[src/rtl/dpram_copy_engine.sv]
// Word-by-word copy engine driving one synchronous-read RAM port: each word is
// read, captured and written back at a new address, and the copied words are XORed.
module dpram_copy_engine #(
    parameter int DATA_WIDTH = 8,
    parameter int ADDR_WIDTH = 4
) (
    input  logic                  clk,
    input  logic                  rst_n,
    input  logic                  start,
    input  logic [ADDR_WIDTH-1:0] src_addr,
    input  logic [ADDR_WIDTH-1:0] dst_addr,
    input  logic [ADDR_WIDTH:0]   len,
    output logic                  busy,
    output logic                  done,
    output logic [DATA_WIDTH-1:0] checksum,
    output logic [ADDR_WIDTH-1:0] ram_addr,
    output logic                  ram_we,
    output logic [DATA_WIDTH-1:0] ram_din,
    input  logic [DATA_WIDTH-1:0] ram_dout
);

    // Handshake: start is a level request sampled only in IDLE (there is no ready);
    // done is a one-cycle pulse that coincides with checksum becoming valid.
    typedef enum logic [2:0] {
        ST_IDLE,
        ST_RD,
        ST_CAP,
        ST_WR,
        ST_DONE
    } state_t;

    localparam logic [ADDR_WIDTH:0] IDX_ONE = {{ADDR_WIDTH{1'b0}}, 1'b1};

    state_t                  state_q, state_d;
    logic [ADDR_WIDTH-1:0]   src_q, src_d;
    logic [ADDR_WIDTH-1:0]   dst_q, dst_d;
    logic [ADDR_WIDTH:0]     len_q, len_d;
    logic [ADDR_WIDTH:0]     idx_q, idx_d;
    logic [DATA_WIDTH-1:0]   data_q, data_d;
    logic [DATA_WIDTH-1:0]   xsum_q, xsum_d;
    logic                    busy_q, busy_d;
    logic                    done_q, done_d;
    logic [DATA_WIDTH-1:0]   checksum_q, checksum_d;
    logic [ADDR_WIDTH-1:0]   ram_addr_q, ram_addr_d;
    logic                    ram_we_q, ram_we_d;

    logic [ADDR_WIDTH:0]     idx_next;
    logic [ADDR_WIDTH-1:0]   rd_addr_next;
    logic [ADDR_WIDTH-1:0]   wr_addr;

    assign idx_next     = idx_q + IDX_ONE;
    assign rd_addr_next = src_q + idx_next[ADDR_WIDTH-1:0];
    assign wr_addr      = dst_q + idx_q[ADDR_WIDTH-1:0];

    // Outputs are registered, so each RAM-side value is computed on the edge
    // that enters the state in which it must be visible.
    always_comb begin
        state_d    = state_q;
        src_d      = src_q;
        dst_d      = dst_q;
        len_d      = len_q;
        idx_d      = idx_q;
        data_d     = data_q;
        xsum_d     = xsum_q;
        busy_d     = busy_q;
        done_d     = 1'b0;
        checksum_d = checksum_q;
        ram_addr_d = ram_addr_q;
        ram_we_d   = 1'b0;

        case (state_q)
            ST_IDLE: begin
                if (start) begin
                    if (len == '0) begin
                        state_d    = ST_DONE;
                        xsum_d     = '0;
                        checksum_d = '0;
                        done_d     = 1'b1;
                    end else begin
                        state_d    = ST_RD;
                        src_d      = src_addr;
                        dst_d      = dst_addr;
                        len_d      = len;
                        idx_d      = '0;
                        xsum_d     = '0;
                        busy_d     = 1'b1;
                        ram_addr_d = src_addr;
                    end
                end
            end
            ST_RD: begin
                state_d = ST_CAP;
            end
            ST_CAP: begin
                state_d    = ST_WR;
                data_d     = ram_dout;
                xsum_d     = xsum_q ^ ram_dout;
                ram_addr_d = wr_addr;
                ram_we_d   = 1'b1;
            end
            ST_WR: begin
                idx_d = idx_next;
                if (idx_next < len_q) begin
                    state_d    = ST_RD;
                    ram_addr_d = rd_addr_next;
                end else begin
                    state_d    = ST_DONE;
                    busy_d     = 1'b0;
                    done_d     = 1'b1;
                    checksum_d = xsum_q;
                end
            end
            ST_DONE: begin
                state_d = ST_IDLE;
            end
            default: begin
                state_d = ST_IDLE;
                busy_d  = 1'b0;
            end
        endcase
    end

    always_ff @(posedge clk or negedge rst_n) begin
        if (!rst_n) begin
            state_q    <= ST_IDLE;
            src_q      <= '0;
            dst_q      <= '0;
            len_q      <= '0;
            idx_q      <= '0;
            data_q     <= '0;
            xsum_q     <= '0;
            busy_q     <= 1'b0;
            done_q     <= 1'b0;
            checksum_q <= '0;
            ram_addr_q <= '0;
            ram_we_q   <= 1'b0;
        end else begin
            state_q    <= state_d;
            src_q      <= src_d;
            dst_q      <= dst_d;
            len_q      <= len_d;
            idx_q      <= idx_d;
            data_q     <= data_d;
            xsum_q     <= xsum_d;
            busy_q     <= busy_d;
            done_q     <= done_d;
            checksum_q <= checksum_d;
            ram_addr_q <= ram_addr_d;
            ram_we_q   <= ram_we_d;
        end
    end

    // The data register only changes on the CAP->WR edge, so it doubles as ram_din
    // and naturally holds its value outside WR.
    assign busy     = busy_q;
    assign done     = done_q;
    assign checksum = checksum_q;
    assign ram_addr = ram_addr_q;
    assign ram_we   = ram_we_q;
    assign ram_din  = data_q;

endmodule

[config.mk]
export PLATFORM = ihp-sg13g2
export DESIGN_NAME = dpram_copy_engine
export DESIGN_NICKNAME = d
export VERILOG_FILES = /design/src/rtl/dpram_copy_engine.sv
export SDC_FILE = /design/constraint.sdc
export NUM_CORES = 1
export LEC_CHECK = 0
export BUFFER_PORTS_ARGS = -buffer_cell sg13g2_buf_4
export CAP_MARGIN = 20
export CORE_AREA = 18 18 111 114
export CTS_CLUSTER_SIZE = 8
export DETAILED_ROUTE_END_ITERATION = 6
export DIE_AREA = 0 0 129 132
export HOLD_SLACK_MARGIN = 0.03
export PLACE_DENSITY = 0.8
export SKIP_CTS_REPAIR_TIMING = 1
export SLEW_MARGIN = 25
export SYNTH_ARGS = -nofsm -noshare
export SYNTH_HDL_FRONTEND = slang
export SYNTH_SLANG_ARGS = --single-unit
[constraint.sdc]
create_clock -name clk -period 2 [get_ports clk]
set_input_delay 0.4 -clock clk [delete_from_list [all_inputs] [get_ports clk]]
set_output_delay 0.4 -clock clk [all_outputs]
set_load 0.01 [all_outputs]
[ihp-sg13g2_excerpts/config.mk]
# From ihp-sg13g2/config.mk (excerpt)
# A value set with ?= is a default, which the design's own settings replace.
export DONT_USE_CELLS += \
sg13g2_lgcp_1 \
sg13g2_sighold \
sg13g2_slgcp_1 \
sg13g2_dfrbp_2
export MIN_ROUTING_LAYER    ?= Metal2
export MAX_ROUTING_LAYER    ?= Metal5
[ihp-sg13g2_excerpts/tech.lef]
# From ihp-sg13g2/lef/sg13g2_tech.lef (excerpt)
LAYER Metal1
  TYPE ROUTING ;
  DIRECTION HORIZONTAL ;
  PITCH 0.42 ;
  WIDTH 0.16 ;
END Metal1
LAYER Metal2
  TYPE ROUTING ;
  DIRECTION VERTICAL ;
  PITCH 0.48 ;
  WIDTH 0.20 ;
END Metal2
LAYER Metal3
  TYPE ROUTING ;
  DIRECTION HORIZONTAL ;
  PITCH 0.42 ;
  WIDTH 0.20 ;
END Metal3
LAYER Metal4
  TYPE ROUTING ;
  DIRECTION VERTICAL ;
  PITCH 0.48 ;
  WIDTH 0.20 ;
END Metal4
LAYER Metal5
  TYPE ROUTING ;
  DIRECTION HORIZONTAL ;
  PITCH 0.42 ;
  WIDTH 0.20 ;
END Metal5
# From ihp-sg13g2/lef/sg13g2_stdcell.lef (excerpt)
SITE CoreSite
  CLASS CORE ;
  SIZE 0.48 BY 3.78 ;
END CoreSite
[ihp-sg13g2_excerpts/setRC.tcl]
# From ihp-sg13g2/setRC.tcl (excerpt)
# Resistance in kohm and capacitance in pF, per um of wire. Final timing uses extracted values instead.
set_layer_rc -layer Metal2 -resistance 2.53519E-03 -capacitance 1.69121E-04
set_layer_rc -layer Metal3 -resistance 1.54329E-03 -capacitance 1.82832E-04
set_layer_rc -layer Metal4 -resistance 6.31424E-04 -capacitance 1.66454E-04
set_layer_rc -layer Metal5 -resistance 6.84051E-04 -capacitance 8.57431E-05
set_wire_rc -signal -resistance 2.07259E-03 -capacitance 1.73072E-04
set_wire_rc -clock -resistance 2.48603E-03 -capacitance 1.44812E-04
[ihp-sg13g2_excerpts/cells.lib]
/* An excerpt, not the whole library; the values are those that the flow read. Cells: for some kinds
   of gate, the type with the most instances after synthesis of the first run. Some cells of the
   worst setup path after synthesis of the first run are included. Delay tables are given for some
   arcs of that path, cut to the rows and columns near its slews and loads. Of an arc's conditions,
   only those that set its delay on the path are kept. Everything else is left out. */
/* ihp-sg13g2/lib/sg13g2_stdcell_typ_1p20V_25C.lib */
library (sg13g2_stdcell_typ_1p20V_25C) {
  delay_model : table_lookup;
  capacitive_load_unit (1,pf);
  leakage_power_unit : "1pW";
  time_unit : "1ns";
  voltage_unit : "1V";
  nom_temperature : 25;
  nom_voltage : 1.2;
  operating_conditions (sg13g2_stdcell_typ_1p20V_25C) {
    process : 1;
    temperature : 25;
    voltage : 1.2;
  }
  lu_table_template (TIMING_DELAY_7x7ds1) {
    variable_1 : input_net_transition;
    variable_2 : total_output_net_capacitance;
  }
  cell (sg13g2_a221oi_1) {
    area : 14.5152;
    pin (Y) {
      direction : "output";
      function : "!((A1*A2)+(B1*B2)+C1)";
      timing () {
        related_pin : "A2";
        timing_sense : negative_unate;
        timing_type : combinational;
        when : "(A1 * B1 * !B2 * !C1)";
        cell_rise (TIMING_DELAY_7x7ds1) {
          index_1 ("0.0186, 0.0966");
          index_2 ("0.001, 0.0234");
          values ( \
            "0.118621, 0.318279", \
            "0.148888, 0.349803" \
          );
        }
      }
    }
    pin (A1) {
      direction : "input";
      capacitance : 0.00296655;
      rise_capacitance : 0.00294125;
      fall_capacitance : 0.00299185;
    }
    pin (A2) {
      direction : "input";
      capacitance : 0.00300247;
      rise_capacitance : 0.00305076;
      fall_capacitance : 0.00295419;
    }
    pin (B1) {
      direction : "input";
      capacitance : 0.00292453;
      rise_capacitance : 0.00291621;
      fall_capacitance : 0.00293285;
    }
    pin (B2) {
      direction : "input";
      capacitance : 0.00302059;
      rise_capacitance : 0.00308525;
      fall_capacitance : 0.00295594;
    }
    pin (C1) {
      direction : "input";
      capacitance : 0.0028559;
      rise_capacitance : 0.00293337;
      fall_capacitance : 0.00277843;
    }
  }
  cell (sg13g2_buf_2) {
    area : 9.072;
    pin (X) {
      direction : "output";
      function : "A";
      timing () {
        related_pin : "A";
        timing_sense : positive_unate;
        timing_type : combinational;
        cell_rise (TIMING_DELAY_7x7ds1) {
          index_1 ("0.0966, 0.174, 0.3294");
          index_2 ("0.001, 0.0468");
          values ( \
            "0.0935084, 0.164723", \
            "0.117733, 0.190429", \
            "0.152792, 0.229717" \
          );
        }
      }
    }
    pin (A) {
      direction : "input";
      capacitance : 0.00261926;
      rise_capacitance : 0.002663;
      fall_capacitance : 0.00257552;
    }
  }
  cell (sg13g2_buf_4) {
    area : 14.5152;
    pin (X) {
      direction : "output";
      function : "A";
      timing () {
        related_pin : "A";
        timing_sense : positive_unate;
        timing_type : combinational;
        cell_fall (TIMING_DELAY_7x7ds1) {
          index_1 ("0.0186, 0.0966");
          index_2 ("0.001, 0.0936");
          values ( \
            "0.0624446, 0.126646", \
            "0.0998451, 0.165055" \
          );
        }
      }
    }
    pin (A) {
      direction : "input";
      capacitance : 0.00370215;
      rise_capacitance : 0.0038592;
      fall_capacitance : 0.00354511;
    }
  }
  cell (sg13g2_dfrbpq_1) {
    area : 48.9888;
    cell_leakage_power : 510.516;
    pin (Q) {
      direction : "output";
      function : "IQ";
      timing () {
        related_pin : "CLK";
        timing_sense : non_unate;
        timing_type : rising_edge;
        cell_rise (TIMING_DELAY_7x7ds1) {
          index_1 ("0.0186, 0.0966");
          index_2 ("0.001, 0.0234");
          values ( \
            "0.156312, 0.221556", \
            "0.193883, 0.259702" \
          );
        }
      }
    }
    pin (CLK) {
      direction : "input";
      capacitance : 0.00276968;
      rise_capacitance : 0.00296935;
      fall_capacitance : 0.00253673;
    }
    pin (D) {
      direction : "input";
      capacitance : 0.00141962;
      rise_capacitance : 0.00140953;
      fall_capacitance : 0.00142972;
    }
    pin (RESET_B) {
      direction : "input";
      capacitance : 0.00508666;
      rise_capacitance : 0.00509659;
      fall_capacitance : 0.00507838;
    }
    ff (IQ,IQN) {
      clear : "RESET_B'";
      clocked_on : "CLK";
      next_state : "D";
    }
  }
  cell (sg13g2_mux2_1) {
    area : 18.144;
    pin (X) {
      direction : "output";
      function : "(!S*A0)+(S*A1)";
      timing () {
        related_pin : "S";
        timing_sense : negative_unate;
        timing_type : combinational;
        when : "(A0 * !A1)";
        cell_fall (TIMING_DELAY_7x7ds1) {
          index_1 ("0.0186, 0.0966, 0.174");
          index_2 ("0.001, 0.0234, 0.039");
          values ( \
            "0.138607, 0.204684, 0.240811", \
            "0.171992, 0.237997, 0.274246", \
            "0.193266, 0.259153, 0.295551" \
          );
        }
      }
    }
    pin (A0) {
      direction : "input";
      capacitance : 0.00278055;
      rise_capacitance : 0.00282301;
      fall_capacitance : 0.00273808;
    }
    pin (A1) {
      direction : "input";
      capacitance : 0.00288461;
      rise_capacitance : 0.0029269;
      fall_capacitance : 0.00284232;
    }
    pin (S) {
      direction : "input";
      capacitance : 0.00505031;
      rise_capacitance : 0.00509659;
      fall_capacitance : 0.00500403;
    }
  }
  cell (sg13g2_nand2_1) {
    area : 7.2576;
    cell_leakage_power : 81.2456;
    pin (Y) {
      direction : "output";
      function : "!(A*B)";
    }
    pin (A) {
      direction : "input";
      capacitance : 0.00288593;
      rise_capacitance : 0.00292764;
      fall_capacitance : 0.00284422;
    }
    pin (B) {
      direction : "input";
      capacitance : 0.00297812;
      rise_capacitance : 0.00309603;
      fall_capacitance : 0.0028602;
    }
  }
  cell (sg13g2_nand3_1) {
    area : 9.072;
    pin (Y) {
      direction : "output";
      function : "!(A*B*C)";
      timing () {
        related_pin : "B";
        timing_sense : negative_unate;
        timing_type : combinational;
        cell_fall (TIMING_DELAY_7x7ds1) {
          index_1 ("0.0186, 0.0966");
          index_2 ("0.001, 0.0234");
          values ( \
            "0.0533148, 0.188643", \
            "0.0793009, 0.223065" \
          );
        }
      }
    }
    pin (A) {
      direction : "input";
      capacitance : 0.00287977;
      rise_capacitance : 0.00291574;
      fall_capacitance : 0.0028438;
    }
    pin (B) {
      direction : "input";
      capacitance : 0.00300949;
      rise_capacitance : 0.00311491;
      fall_capacitance : 0.00290407;
    }
    pin (C) {
      direction : "input";
      capacitance : 0.00297917;
      rise_capacitance : 0.00310025;
      fall_capacitance : 0.00285809;
    }
  }
  cell (sg13g2_nor3_1) {
    area : 9.072;
    pin (Y) {
      direction : "output";
      function : "!(A+B+C)";
      timing () {
        related_pin : "A";
        timing_sense : negative_unate;
        timing_type : combinational;
        cell_fall (TIMING_DELAY_7x7ds1) {
          index_1 ("0.0186, 0.0966, 0.174");
          index_2 ("0.001, 0.0234");
          values ( \
            "0.0278029, 0.0786997", \
            "0.0590057, 0.125673", \
            "0.0774816, 0.161785" \
          );
        }
      }
    }
    pin (A) {
      direction : "input";
      capacitance : 0.00301098;
      rise_capacitance : 0.00297013;
      fall_capacitance : 0.00305182;
    }
    pin (B) {
      direction : "input";
      capacitance : 0.00302226;
      rise_capacitance : 0.00301265;
      fall_capacitance : 0.00303188;
    }
    pin (C) {
      direction : "input";
      capacitance : 0.00289876;
      rise_capacitance : 0.00297618;
      fall_capacitance : 0.00282134;
    }
  }
  cell (sg13g2_o21ai_1) {
    area : 9.072;
    cell_leakage_power : 126.64;
    pin (Y) {
      direction : "output";
      function : "!((A1+A2)*B1)";
    }
    pin (A1) {
      direction : "input";
      capacitance : 0.00337155;
      rise_capacitance : 0.00346418;
      fall_capacitance : 0.00327892;
    }
    pin (A2) {
      direction : "input";
      capacitance : 0.0033406;
      rise_capacitance : 0.00352754;
      fall_capacitance : 0.00315366;
    }
    pin (B1) {
      direction : "input";
      capacitance : 0.00320963;
      rise_capacitance : 0.00329962;
      fall_capacitance : 0.00311964;
    }
  }
}
Use of the excerpt's cells after synthesis of the first run
{"lib_cell": "dfrbpq_1", "n": 52, "total_area_um2": 2547.4}
{"lib_cell": "o21ai_1", "n": 45, "total_area_um2": 408.2}
{"lib_cell": "nand2_1", "n": 27, "total_area_um2": 196.0}
{"lib_cell": "mux2_1", "n": 19, "total_area_um2": 344.7}
{"lib_cell": "nand3_1", "n": 14, "total_area_um2": 127.0}
{"lib_cell": "nor3_1", "n": 5, "total_area_um2": 45.4}
{"lib_cell": "a221oi_1", "n": 4, "total_area_um2": 58.1}
{"lib_cell": "buf_2", "n": 2, "total_area_um2": 18.1}
{"lib_cell": "buf_4", "n": 1, "total_area_um2": 14.5}
{"lib_cell": "other types (20)", "n": 98, "total_area_um2": 919.7}
{"lib_cell": "all cells", "n": 267, "total_area_um2": 4679.1}

Cell delays on the worst setup path before layout of the first run
No wires, ideal clock.
{"block": "synth_path_start", "kind": "reg2reg", "launch_clk_at_ns": 0.0000}
{"lib_cell": "dfrbpq_1", "arc": "CLK->Q", "edge_in_out": "rise->rise", "in_slew_ns": 0.0000, "load_pF": 0.0206, "cell_delay_ns": 0.2044, "t_out_ns": 0.2044}
{"lib_cell": "nand3_1", "arc": "B->Y", "edge_in_out": "rise->fall", "in_slew_ns": 0.0925, "load_pF": 0.0036, "cell_delay_ns": 0.0942, "t_out_ns": 0.2986}
{"lib_cell": "buf_4", "arc": "A->X", "edge_in_out": "fall->fall", "in_slew_ns": 0.0619, "load_pF": 0.0224, "cell_delay_ns": 0.0982, "t_out_ns": 0.3968}
{"lib_cell": "a21oi_1", "arc": "B1->Y", "edge_in_out": "fall->rise", "in_slew_ns": 0.0332, "load_pF": 0.0030, "cell_delay_ns": 0.0612, "t_out_ns": 0.4580}
{"lib_cell": "nor3_1", "arc": "A->Y", "edge_in_out": "rise->fall", "in_slew_ns": 0.0541, "load_pF": 0.0030, "cell_delay_ns": 0.0471, "t_out_ns": 0.5051}
{"lib_cell": "a221oi_1", "arc": "A2->Y", "edge_in_out": "fall->rise", "in_slew_ns": 0.0317, "load_pF": 0.0149, "cell_delay_ns": 0.2476, "t_out_ns": 0.7527}
{"lib_cell": "a21oi_2", "arc": "A2->Y", "edge_in_out": "rise->fall", "in_slew_ns": 0.2524, "load_pF": 0.0093, "cell_delay_ns": 0.1235, "t_out_ns": 0.8762}
{"lib_cell": "a221oi_1", "arc": "A2->Y", "edge_in_out": "fall->rise", "in_slew_ns": 0.0766, "load_pF": 0.0027, "cell_delay_ns": 0.1560, "t_out_ns": 1.0322}
{"lib_cell": "buf_2", "arc": "A->X", "edge_in_out": "rise->rise", "in_slew_ns": 0.1076, "load_pF": 0.0218, "cell_delay_ns": 0.1294, "t_out_ns": 1.1616}
{"lib_cell": "mux2_1", "arc": "S->X", "edge_in_out": "rise->fall", "in_slew_ns": 0.0580, "load_pF": 0.0014, "cell_delay_ns": 0.1567, "t_out_ns": 1.3184}
{"block": "synth_path_end", "arrival_ns": 1.3184, "required_ns": 1.8781, "setup_slack_ns": 0.5598}

==> results_dict.tcl, run 1 <==
set metrics [dict create \
    outcome "complete, no violations" \
    antenna_found_initial 0 \
    track_usage_pct 6.667 \
    path_cells "o21ai_1, or2_1, a21o_1, a221oi_1, a21oi_2, a221oi_1, buf_1, mux2_1" \
    layout.nets 358 \
    synth_flop_cell "dfrbpq_1" \
    cp-endpoint "ram_addr[1]" \
    min_period_over_period_pct 84.01 \
    pwr_density_cell_mw_per_mm2 712.4 \
    initial_core_util_pct 53.45 \
    drv_cap 0 \
    path_depth 8 \
    cts_htree_levels 3 \
    r2r_cells 8 \
    drv_fanout 0 \
    p_sw_mw 1.068 \
    die_h_um 132 \
    viasPerCell 5.946 \
    drive_above_1_share_pct 17.26 \
    routed_wl_um 7820 \
    dp_hpwl_um 6165 \
    seq_power_share_pct 57.1 \
    grt_max_degree 9 \
    synth_seq_cells 52 \
    drc 0 \
    timing.critical_path.from "idx_q[2]" \
    p_clk_share_pct 9.8 \
    arrival_ns 1.79 \
    core_area_mm2 0.008754 \
    slowest_delay_ns 0.28 \
    post-route-util_pct 63.15 \
    grt_setup_unrepaired "no" \
    cts_sinks 52 \
    die-area_mm2 0.01703 \
    crit_path_end_kind "flip-flop" \
    antennaDiodeCount 0 \
    max_slew_margin_pct 82.82 \
    worst_pin_slew_ns 0.4307 \
    cts_buffers 9 \
    overflow 0 \
    cts_buffer_depth 2 \
    clkTransAtPathRegs_ns 0.05 \
    netlist.area_leader.share_pct 54.44 \
    fmax_mhz 595.2 \
    timing.rr.start "idx_q[2]" \
    pwr-share-comb_pct 33.1 \
    syn_to_final_growth_pct 18.15 \
    die_x_um 129 \
    synthTopCellsByArea "dfrbpq_1 (54%), o21ai_1 (8.7%), mux2_1 (7.4%)" \
    setup-violations-final 0 \
    ant_nets 0 \
    crit_family "compound AO/OA/AOI/OAI gates" \
    multi_input_area_mm2 0.001851 \
    cts-root-buf "buf_4" \
    fin_skew_ns 0.007980 \
    grt_first_pass_wirelength_um 12760 \
    tns_ns 0 \
    n_fill_cell 424 \
    hold_violations 0 \
    required_ns 2.11 \
    r2r_end "ram_addr[1]" \
    yosysWarnings 1 \
    vias 1998 \
    power.leakage_nw 240.9 \
    p_sw_share_pct 27.12 \
    slew_violations 0 \
    syn_area_mm2 0.004679 \
    avgSynthCellArea_um2 17.53 \
    synth_nets 291 \
    gp_congestion 0.5068 \
    drtPass1Iterations 4 \
    p_int_mw 2.870 \
    cp-start-kind "flip-flop" \
    synth.distinct_cells 29 \
    critPathMaxFanout 8 \
    routedWlPerCell_um 23.27 \
    fp-row-count 25 \
    io_buffers 46 \
    peakVddDrop_mv 4.524 \
    path_common_cell "a221oi_1" \
    reg2reg_setup_slack_ns 0.32 \
    grt_pass1_vias 2119 \
    yosysTopAreaCell "dfrbpq_1" \
    ys_seq_area_share_pct 54.44 \
    slowest_stage "a221oi_1" \
    post-route-min-period_ns 1.680 \
    initialDrtViolationCount 101 \
    whs_path_depth 2 \
    synth_cells 267 \
    path_buf_inv 1 \
    clk_latency_ns 0.23 \
    hp-class "reg -> reg" \
    cts_tree "built" \
    tap_cells 0 \
    ioPinCount 47 \
    critPathKind "reg -> reg" \
    ff_latch_area_mm2 0.002547 \
]
==> layer usage <==
metal / vias up / part of all wire, % / track usage (%) / wire [um]
Metal1: 1080 / - / - / -
Metal2: 872 / 53 / 16.44 / 4151
Metal3: 46 / 44 / 10.76 / 3404
Metal4: 0 / 3.4 / 0 / 264
Metal5: - / 0 / 0 / 0
==> cell usage in the layout, fill, tap and decap left out <==
| master | Yosys | final |
|---|---|---|
| nor2b_1 | 2 | 2 |
| and3_1 | 1 | 1 |
| nand4_1 | 1 | 1 |
| inv_2 | 1 | 1 |
| xnor2_1 | 10 | 10 |
| nand2b_1 | 5 | 5 |
| xor2_1 | 3 | 3 |
| a21oi_2 | 1 | 1 |
| inv_1 | 25 | 29 |
| a22oi_1 | 5 | 5 |
| a21oi_1 | 7 | 7 |
| nor2_1 | 10 | 10 |
| buf_1 | 8 | 23 |
| nand3_1 | 14 | 14 |
| buf_4 | 1 | 55 |
| nor4_1 | 1 | 1 |
| nor3_1 | 5 | 5 |
| or2_1 | 4 | 4 |
| a221oi_1 | 4 | 4 |
| mux2_1 | 19 | 19 |
| o21ai_1 | 45 | 45 |
| or3_1 | 2 | 2 |
| dfrbpq_1 | 52 | 52 |
| and2_1 | 2 | 2 |
| a21o_1 | 7 | 7 |
| nand2_1 | 27 | 27 |
| nand2_2 | 1 | 1 |
==> power groups by stage <==
stage                     Clock [mW]  Combinational [mW]  Sequential, mW
after CTS                      0.404                1.31            2.25
after global placement             0                1.27            2.26
after floorplan                    0               0.865            2.23
after global routing           0.437                1.45            2.30
after detailed placement           0                1.31            2.27
final                          0.387                1.30            2.25
==> kinds of logic after synthesis <==
group	Yosys count	share of synthesized area (%)
and+or+nand+nor	75	13.46
AOI/OAI and AO/OA	69	14.69
DFF	52	54.44
buffers and inverters	39	6.010
muxes	19	7.367
xor gates and xnor gates	13	4.033
==> Yosys cell counts (2+ instances only) <==
| library cell | instances |
|---|---|
| dfrbpq_1 | 52 |
| o21ai_1 | 45 |
| nand2_1 | 27 |
| inv_1 | 25 |
| mux2_1 | 19 |
| nand3_1 | 14 |
| nor2_1 | 10 |
| xnor2_1 | 10 |
| buf_1 | 8 |
| a21o_1 | 7 |
| a21oi_1 | 7 |
| a22oi_1 | 5 |
| nand2b_1 | 5 |
| nor3_1 | 5 |
| a221oi_1 | 4 |
| or2_1 | 4 |
| xor2_1 | 3 |
| and2_1 | 2 |
| buf_2 | 2 |
| buf_8 | 2 |
| nor2b_1 | 2 |
| or3_1 | 2 |
==> worst reg2reg max path, delay by kind of cell, from the launching register on <==
family          cells  stage delay [ns]
compound gates      5             0.80
buf+inv             1             0.18
flops               1             0.27
mux                 1             0.19
simple gates        1             0.11
==> worst min-delay path by stage <==
stage / from / end / slack, ns
finish: checksum[0] / checksum[0] / 0.29
global route: checksum[0] / checksum[0] / 0.31
CTS: checksum[0] / checksum[0] / 0.29
detailed placement: checksum[0] / checksum[0] / 0.28
global placement: checksum[0] / checksum[0] / 0.27
floorplan: xsum_q[0] / xsum_q[0] / 0.27
==> through the flow <==
| step | power [mW] | area [um2] | worst slack [ns] | std cells | hold slack [ns] |
|---|---|---|---|---|---|
| floorplan | 3.092 | 4679 | 0.5598 | 267 | 0.2700 |
| detailed placement | 3.578 | 5376 | 0.3410 | 323 | 0.2807 |
| finish | 3.938 | 5528 | 0.3199 | 336 | 0.2929 |
| global placement | 3.532 | 5376 | 0.3973 | 323 | 0.2740 |
| CTS | 3.971 | 5528 | 0.3099 | 336 | 0.2934 |
| global route | 4.188 | 5528 | 0.1584 | 336 | 0.3086 |
==> final cells by class <==
| class | instances | share of cell area [%] |
|---|---|---|
| Multi-Input combinational cell | 176 | 33.48 |
| Sequential cell | 52 | 46.08 |
| Inverter | 26 | 2.593 |
| Timing Repair Buffer | 69 | 15.10 |
| Clock buffer | 9 | 2.363 |
| Clock inverter | 4 | 0.3938 |
==> registers in the layout (all words and copies together) (netlist names) <==
| signal | cells |
|---|---|
| busy | 1 |
| checksum | 8 |
| done | 1 |
| dst_q | 4 |
| idx_q | 5 |
| len_q | 5 |
| ram_addr | 4 |
| ram_din | 8 |
| ram_we | 1 |
| src_q | 4 |
| state_q | 3 |
| xsum_q | 8 |
Note: power is estimated with default switching activity, not from simulation.
==> inputs of run 2 (changes only) <==
==> constraint.sdc (replaced) <==
create_clock -name clk -period 1.7 [get_ports clk]
set_input_delay 0.34 -clock clk [delete_from_list [all_inputs] [get_ports clk]]
set_output_delay 0.34 -clock clk [all_outputs]
set_load 0.01 [all_outputs]
==> results_dict.tcl, run 2 (synthesis results as in run 1) <==
set metrics [dict create \
    worst_pin_slew_ns 0.3606 \
    place_area_mm2 0.005418 \
    vias 2050 \
    min_period_over_period_pct 91.79 \
    routed_wl_um 8076 \
    drtPass1Iterations 4 \
    grt_pass1_vias 2156 \
    cts-root-buf "buf_4" \
    routedWlPerCell_um 23.55 \
    cts_buffers 9 \
    fmax_mhz 640.9 \
    crit_path_end_kind "flip-flop" \
    die_x_um 129 \
    dp_hpwl_um 6383 \
    antenna_found_initial 0 \
    antennaDiodeCount 0 \
    grt_setup_unrepaired "no" \
    r2r_cells 10 \
    cts_sinks 52 \
    layout.nets 365 \
    total_power_mw 4.680 \
    clk_latency_ns 0.23 \
    setup-violations-final 0 \
    ant_nets 0 \
    peakVddDrop_mv 7.438 \
    pwr_density_cell_mw_per_mm2 837.1 \
    outcome "complete, no violations" \
    drc 0 \
    tns_ns 0 \
    ioPinCount 47 \
    syn_to_final_growth_pct 19.46 \
    fin_skew_ns 0.004411 \
    drive_above_1_share_pct 18.66 \
    grt_max_degree 9 \
    cp-start-kind "flip-flop" \
    post-route-min-period_ns 1.560 \
    gp_congestion 0.5057 \
    critPathMaxFanout 8 \
    tap_cells 0 \
    initial_core_util_pct 53.45 \
    hold_violations 0 \
    layout_common_cells "buf_4 (55), dfrbpq_1 (52), o21ai_1 (45)" \
    drv_fanout 0 \
    die_h_um 132 \
    cts_buffer_depth 2 \
    viasPerCell 5.977 \
    timing.rr.start "idx_q[1]" \
    power.leakage_nw 234.6 \
    fp-row-count 25 \
    drv_cap 0 \
    die-area_mm2 0.01703 \
    cts_htree_levels 3 \
    cp-endpoint "checksum[6]" \
    io_buffers 46 \
    final_cell_area_mm2 0.005590 \
    r2r_end "checksum[6]" \
    required_ns 1.80 \
    overflow 0 \
    arrival_ns 1.66 \
    timing.critical_path.from "idx_q[1]" \
    grt_first_pass_wirelength_um 13380 \
    slew_violations 0 \
    core_area_mm2 0.008754 \
    critPathKind "reg -> reg" \
    cts_tree "built" \
    initialDrtViolationCount 123 \
    reg2reg_setup_slack_ns 0.14 \
    final_common_cell "buf_4" \
    hp-class "in -> reg" \
    clkTransAtPathRegs_ns 0.05 \
    max_slew_margin_pct 85.62 \
    track_usage_pct 6.949 \
]
[run 2: final cells by class]
| class | instances | area (um2) |
|---|---|---|
| Clock buffer | 9 | 130.6 |
| Multi-Input combinational cell | 176 | 1851 |
| Clock inverter | 4 | 21.77 |
| Sequential cell | 52 | 2547 |
| Fill cell | 435 | 3164 |
| Timing Repair Buffer | 76 | 896.3 |
| Inverter | 26 | 143.3 |
[run 2: critical path, stage by stage (launching register included)]
cell      delay, ns
dfrbpq_1       0.28
buf_1          0.15
nand4_1        0.15
xor2_1         0.21
buf_2          0.14
o21ai_1        0.06
inv_1          0.04
a21o_1         0.15
buf_2          0.14
nand2_1        0.07
o21ai_1        0.05
[run 2: how the worst min path moves through the flow]
stage	from	end	slack (ns)	depth (start not counted)
after global routing	src_addr[0]	src_q[0]	0.26	3
final	src_addr[0]	src_q[0]	0.28	3
after floorplan	xsum_q[0]	xsum_q[0]	0.27	1
after CTS	src_addr[0]	src_q[0]	0.27	3
after detailed placement	checksum[0]	checksum[0]	0.28	2
after global placement	checksum[6]	checksum[6]	0.27	2
[run 2: routing by layer]
| metal | vias to the layer above | routed length, um | global-route usage (%) |
|---|---|---|---|
| Metal2 | 908 | 4425 | 18.22 |
| Metal4 | 0 | 217 | 0 |
| Metal3 | 42 | 3432 | 10.35 |
| Metal1 | 1100 | - | - |
| Metal5 | - | 0 | 0 |
[run 2: per-stage QoR]
stage	hold WS (ns)	std cells	setup slack (ns)	utilization, %
global route	0.2624	343	0.01955	63.85
finish	0.2804	343	0.1396	63.85
detailed placement	0.2783	328	0.1052	61.89
floorplan	0.2700	267	0.2598	-
global placement	0.2740	328	0.1627	61.89
CTS	0.2703	341	0.07612	63.63
[run 2: where the power goes]
group	switching, mW	total, mW	internal [mW]
combinational	0.743	1.57	0.823
sequential	0.275	2.65	2.38
clock	0.260	0.463	0.202
total	1.28	4.68	3.40
==> inputs of run 3 (changes only) <==
--- a/config.mk
+++ b/config.mk
@@ -13,6 +13,7 @@
 export DIE_AREA = 0 0 129 132
 export HOLD_SLACK_MARGIN = 0.03
 export PLACE_DENSITY = 0.8
+export SETUP_SLACK_MARGIN = 0.3
 export SKIP_CTS_REPAIR_TIMING = 1
 export SLEW_MARGIN = 25
 export SYNTH_ARGS = -nofsm -noshare
==> results_dict.tcl, run 3 (synthesis results as in run 1) <==
set metrics [dict create \
    outcome "complete, no violations" \
    final_common_cell "buf_4" \
    antennaDiodeCount 0 \
    tap_cells 0 \
    io_buffers 46 \
    whs_path_depth 3 \
    cts_tree "built" \
    slowest_delay_ns 0.23 \
    slowest_stage "dfrbpq_2" \
    grt_max_degree 9 \
    n_fill_cell 439 \
    wl_metal2_um 4516 \
    post-route-min-period_ns 1.476 \
    cts_sinks 52 \
    drtPass1Iterations 4 \
    die-area_mm2 0.01703 \
    die_x_um 129 \
    cts-root-buf "buf_4" \
    fin_ws_ns 0.2241 \
    r2r_cells 8 \
    power.leakage_nw 225.4 \
    cts_buffer_depth 2 \
    path_buf_inv 1 \
    cts_buffers 9 \
    initial_core_util_pct 53.45 \
    drive_above_1_share_pct 25.21 \
    critPathKind "reg -> reg" \
    highest_layer "Metal4" \
    slew_violations 0 \
    pwr_density_cell_mw_per_mm2 839.9 \
    path_common_cell "a221oi_1" \
    cp-start-kind "flip-flop" \
    routedWlPerCell_um 23.64 \
    viasPerCell 5.926 \
    routed_wl_um 8251 \
    hold_violations 0 \
    vias 2068 \
    grt_first_pass_wirelength_um 13060 \
    grt_pass1_vias 2113 \
    required_ns 1.81 \
    clkTransAtPathRegs_ns 0.05 \
    die_h_um 132 \
    ff_latch_area_mm2 0.002558 \
    fmax_mhz 677.6 \
    multi_input_area_mm2 0.001901 \
    path_cells "nand2b_1, a21oi_1, a21o_1, a221oi_1, a21oi_2, a221oi_1, buf_2, mux2_1" \
    wl_metal4_um 358 \
    crit_family "compound AO/OA/AOI/OAI gates" \
    ioPinCount 47 \
    path_depth 8 \
    setup-violations-final 0 \
    layout_common_cells "buf_4 (56), dfrbpq_1 (46), o21ai_1 (45)" \
    drv_cap 0 \
    wl_metal3_um 3375 \
    initialDrtViolationCount 136 \
    fin_skew_ns 0.006677 \
    reg2reg_setup_slack_ns 0.22 \
    peakVddDrop_mv 5.145 \
    syn_to_final_growth_pct 22.99 \
    dp_hpwl_um 6459 \
    critPathMaxFanout 8 \
    post-place-ws_ns 0.07537 \
    grt_setup_unrepaired "yes" \
    gp_congestion 0.5084 \
    tns_ns 0 \
    drc 0 \
    antenna_found_initial 0 \
    max_slew_margin_pct 89.20 \
    hp-class "in -> reg" \
    core_area_mm2 0.008754 \
    ant_nets 0 \
    track_usage_pct 6.829 \
    cts_htree_levels 3 \
    layout.nets 371 \
    crit_path_end_kind "flip-flop" \
    drv_fanout 0 \
    clk_latency_ns 0.23 \
    overflow 0 \
    fp-row-count 25 \
    arrival_ns 1.59 \
    worst_pin_slew_ns 0.2709 \
    min_period_over_period_pct 86.82 \
]
## run 3: cell types whose count changed in the layout (fill, tap and decap cells not counted), sizes merged
cell	before	now
buf	85	91
## run 3: final cells by class
type / instances / share of cell area, %
Timing Repair Buffer: 82 / 17.37
Clock inverter: 4 / 0.3783
Multi-Input combinational cell: 176 / 33.04
Inverter: 26 / 2.491
Clock buffer: 9 / 2.270
Sequential cell: 52 / 44.45
## run 3: final timing paths
kind | endpoint | start
max reg2reg | ram_addr[0] | idx_q[1]
max in group asynchronous | idx_q[2] | rst_n
min | src_q[0] | src_addr[0]
min reg2reg | checksum[1] | checksum[1]
max | ram_addr[0] | idx_q[1]
min in group asynchronous | ram_din[1] | rst_n
## run 3: through the flow
stage                     hold WS, ns  total power, mW  utilization (%)  cells  area (um2)
final                          0.2723            4.834            65.74    349        5755
after global routing           0.2538            5.117            65.74    349        5755
after CTS                      0.2627            4.685            63.34    337        5545
after detailed placement       0.2800            4.231            61.60    324        5392
after global placement         0.2772            4.162            61.60    324        5392
after floorplan                0.2700            3.641                -    267        4683
## run 3: tightest hold or removal path, cell delays in order
cell     delay (ns)
buf_4          0.06
nand2_1        0.03
o21ai_1        0.04
## run 3: metal layers
layer   track usage (%)  up-vias
Metal5                0        -
Metal4           0.1350        0
Metal1                -     1109
Metal2            17.93      906
Metal3            10.05       53
## run 3: where the power goes
part | switching, mW | internal (mW)
clock network | 0.255 | 0.202
registers | 0.281 | 2.38
logic | 0.788 | 0.923
total | 1.32 | 3.51
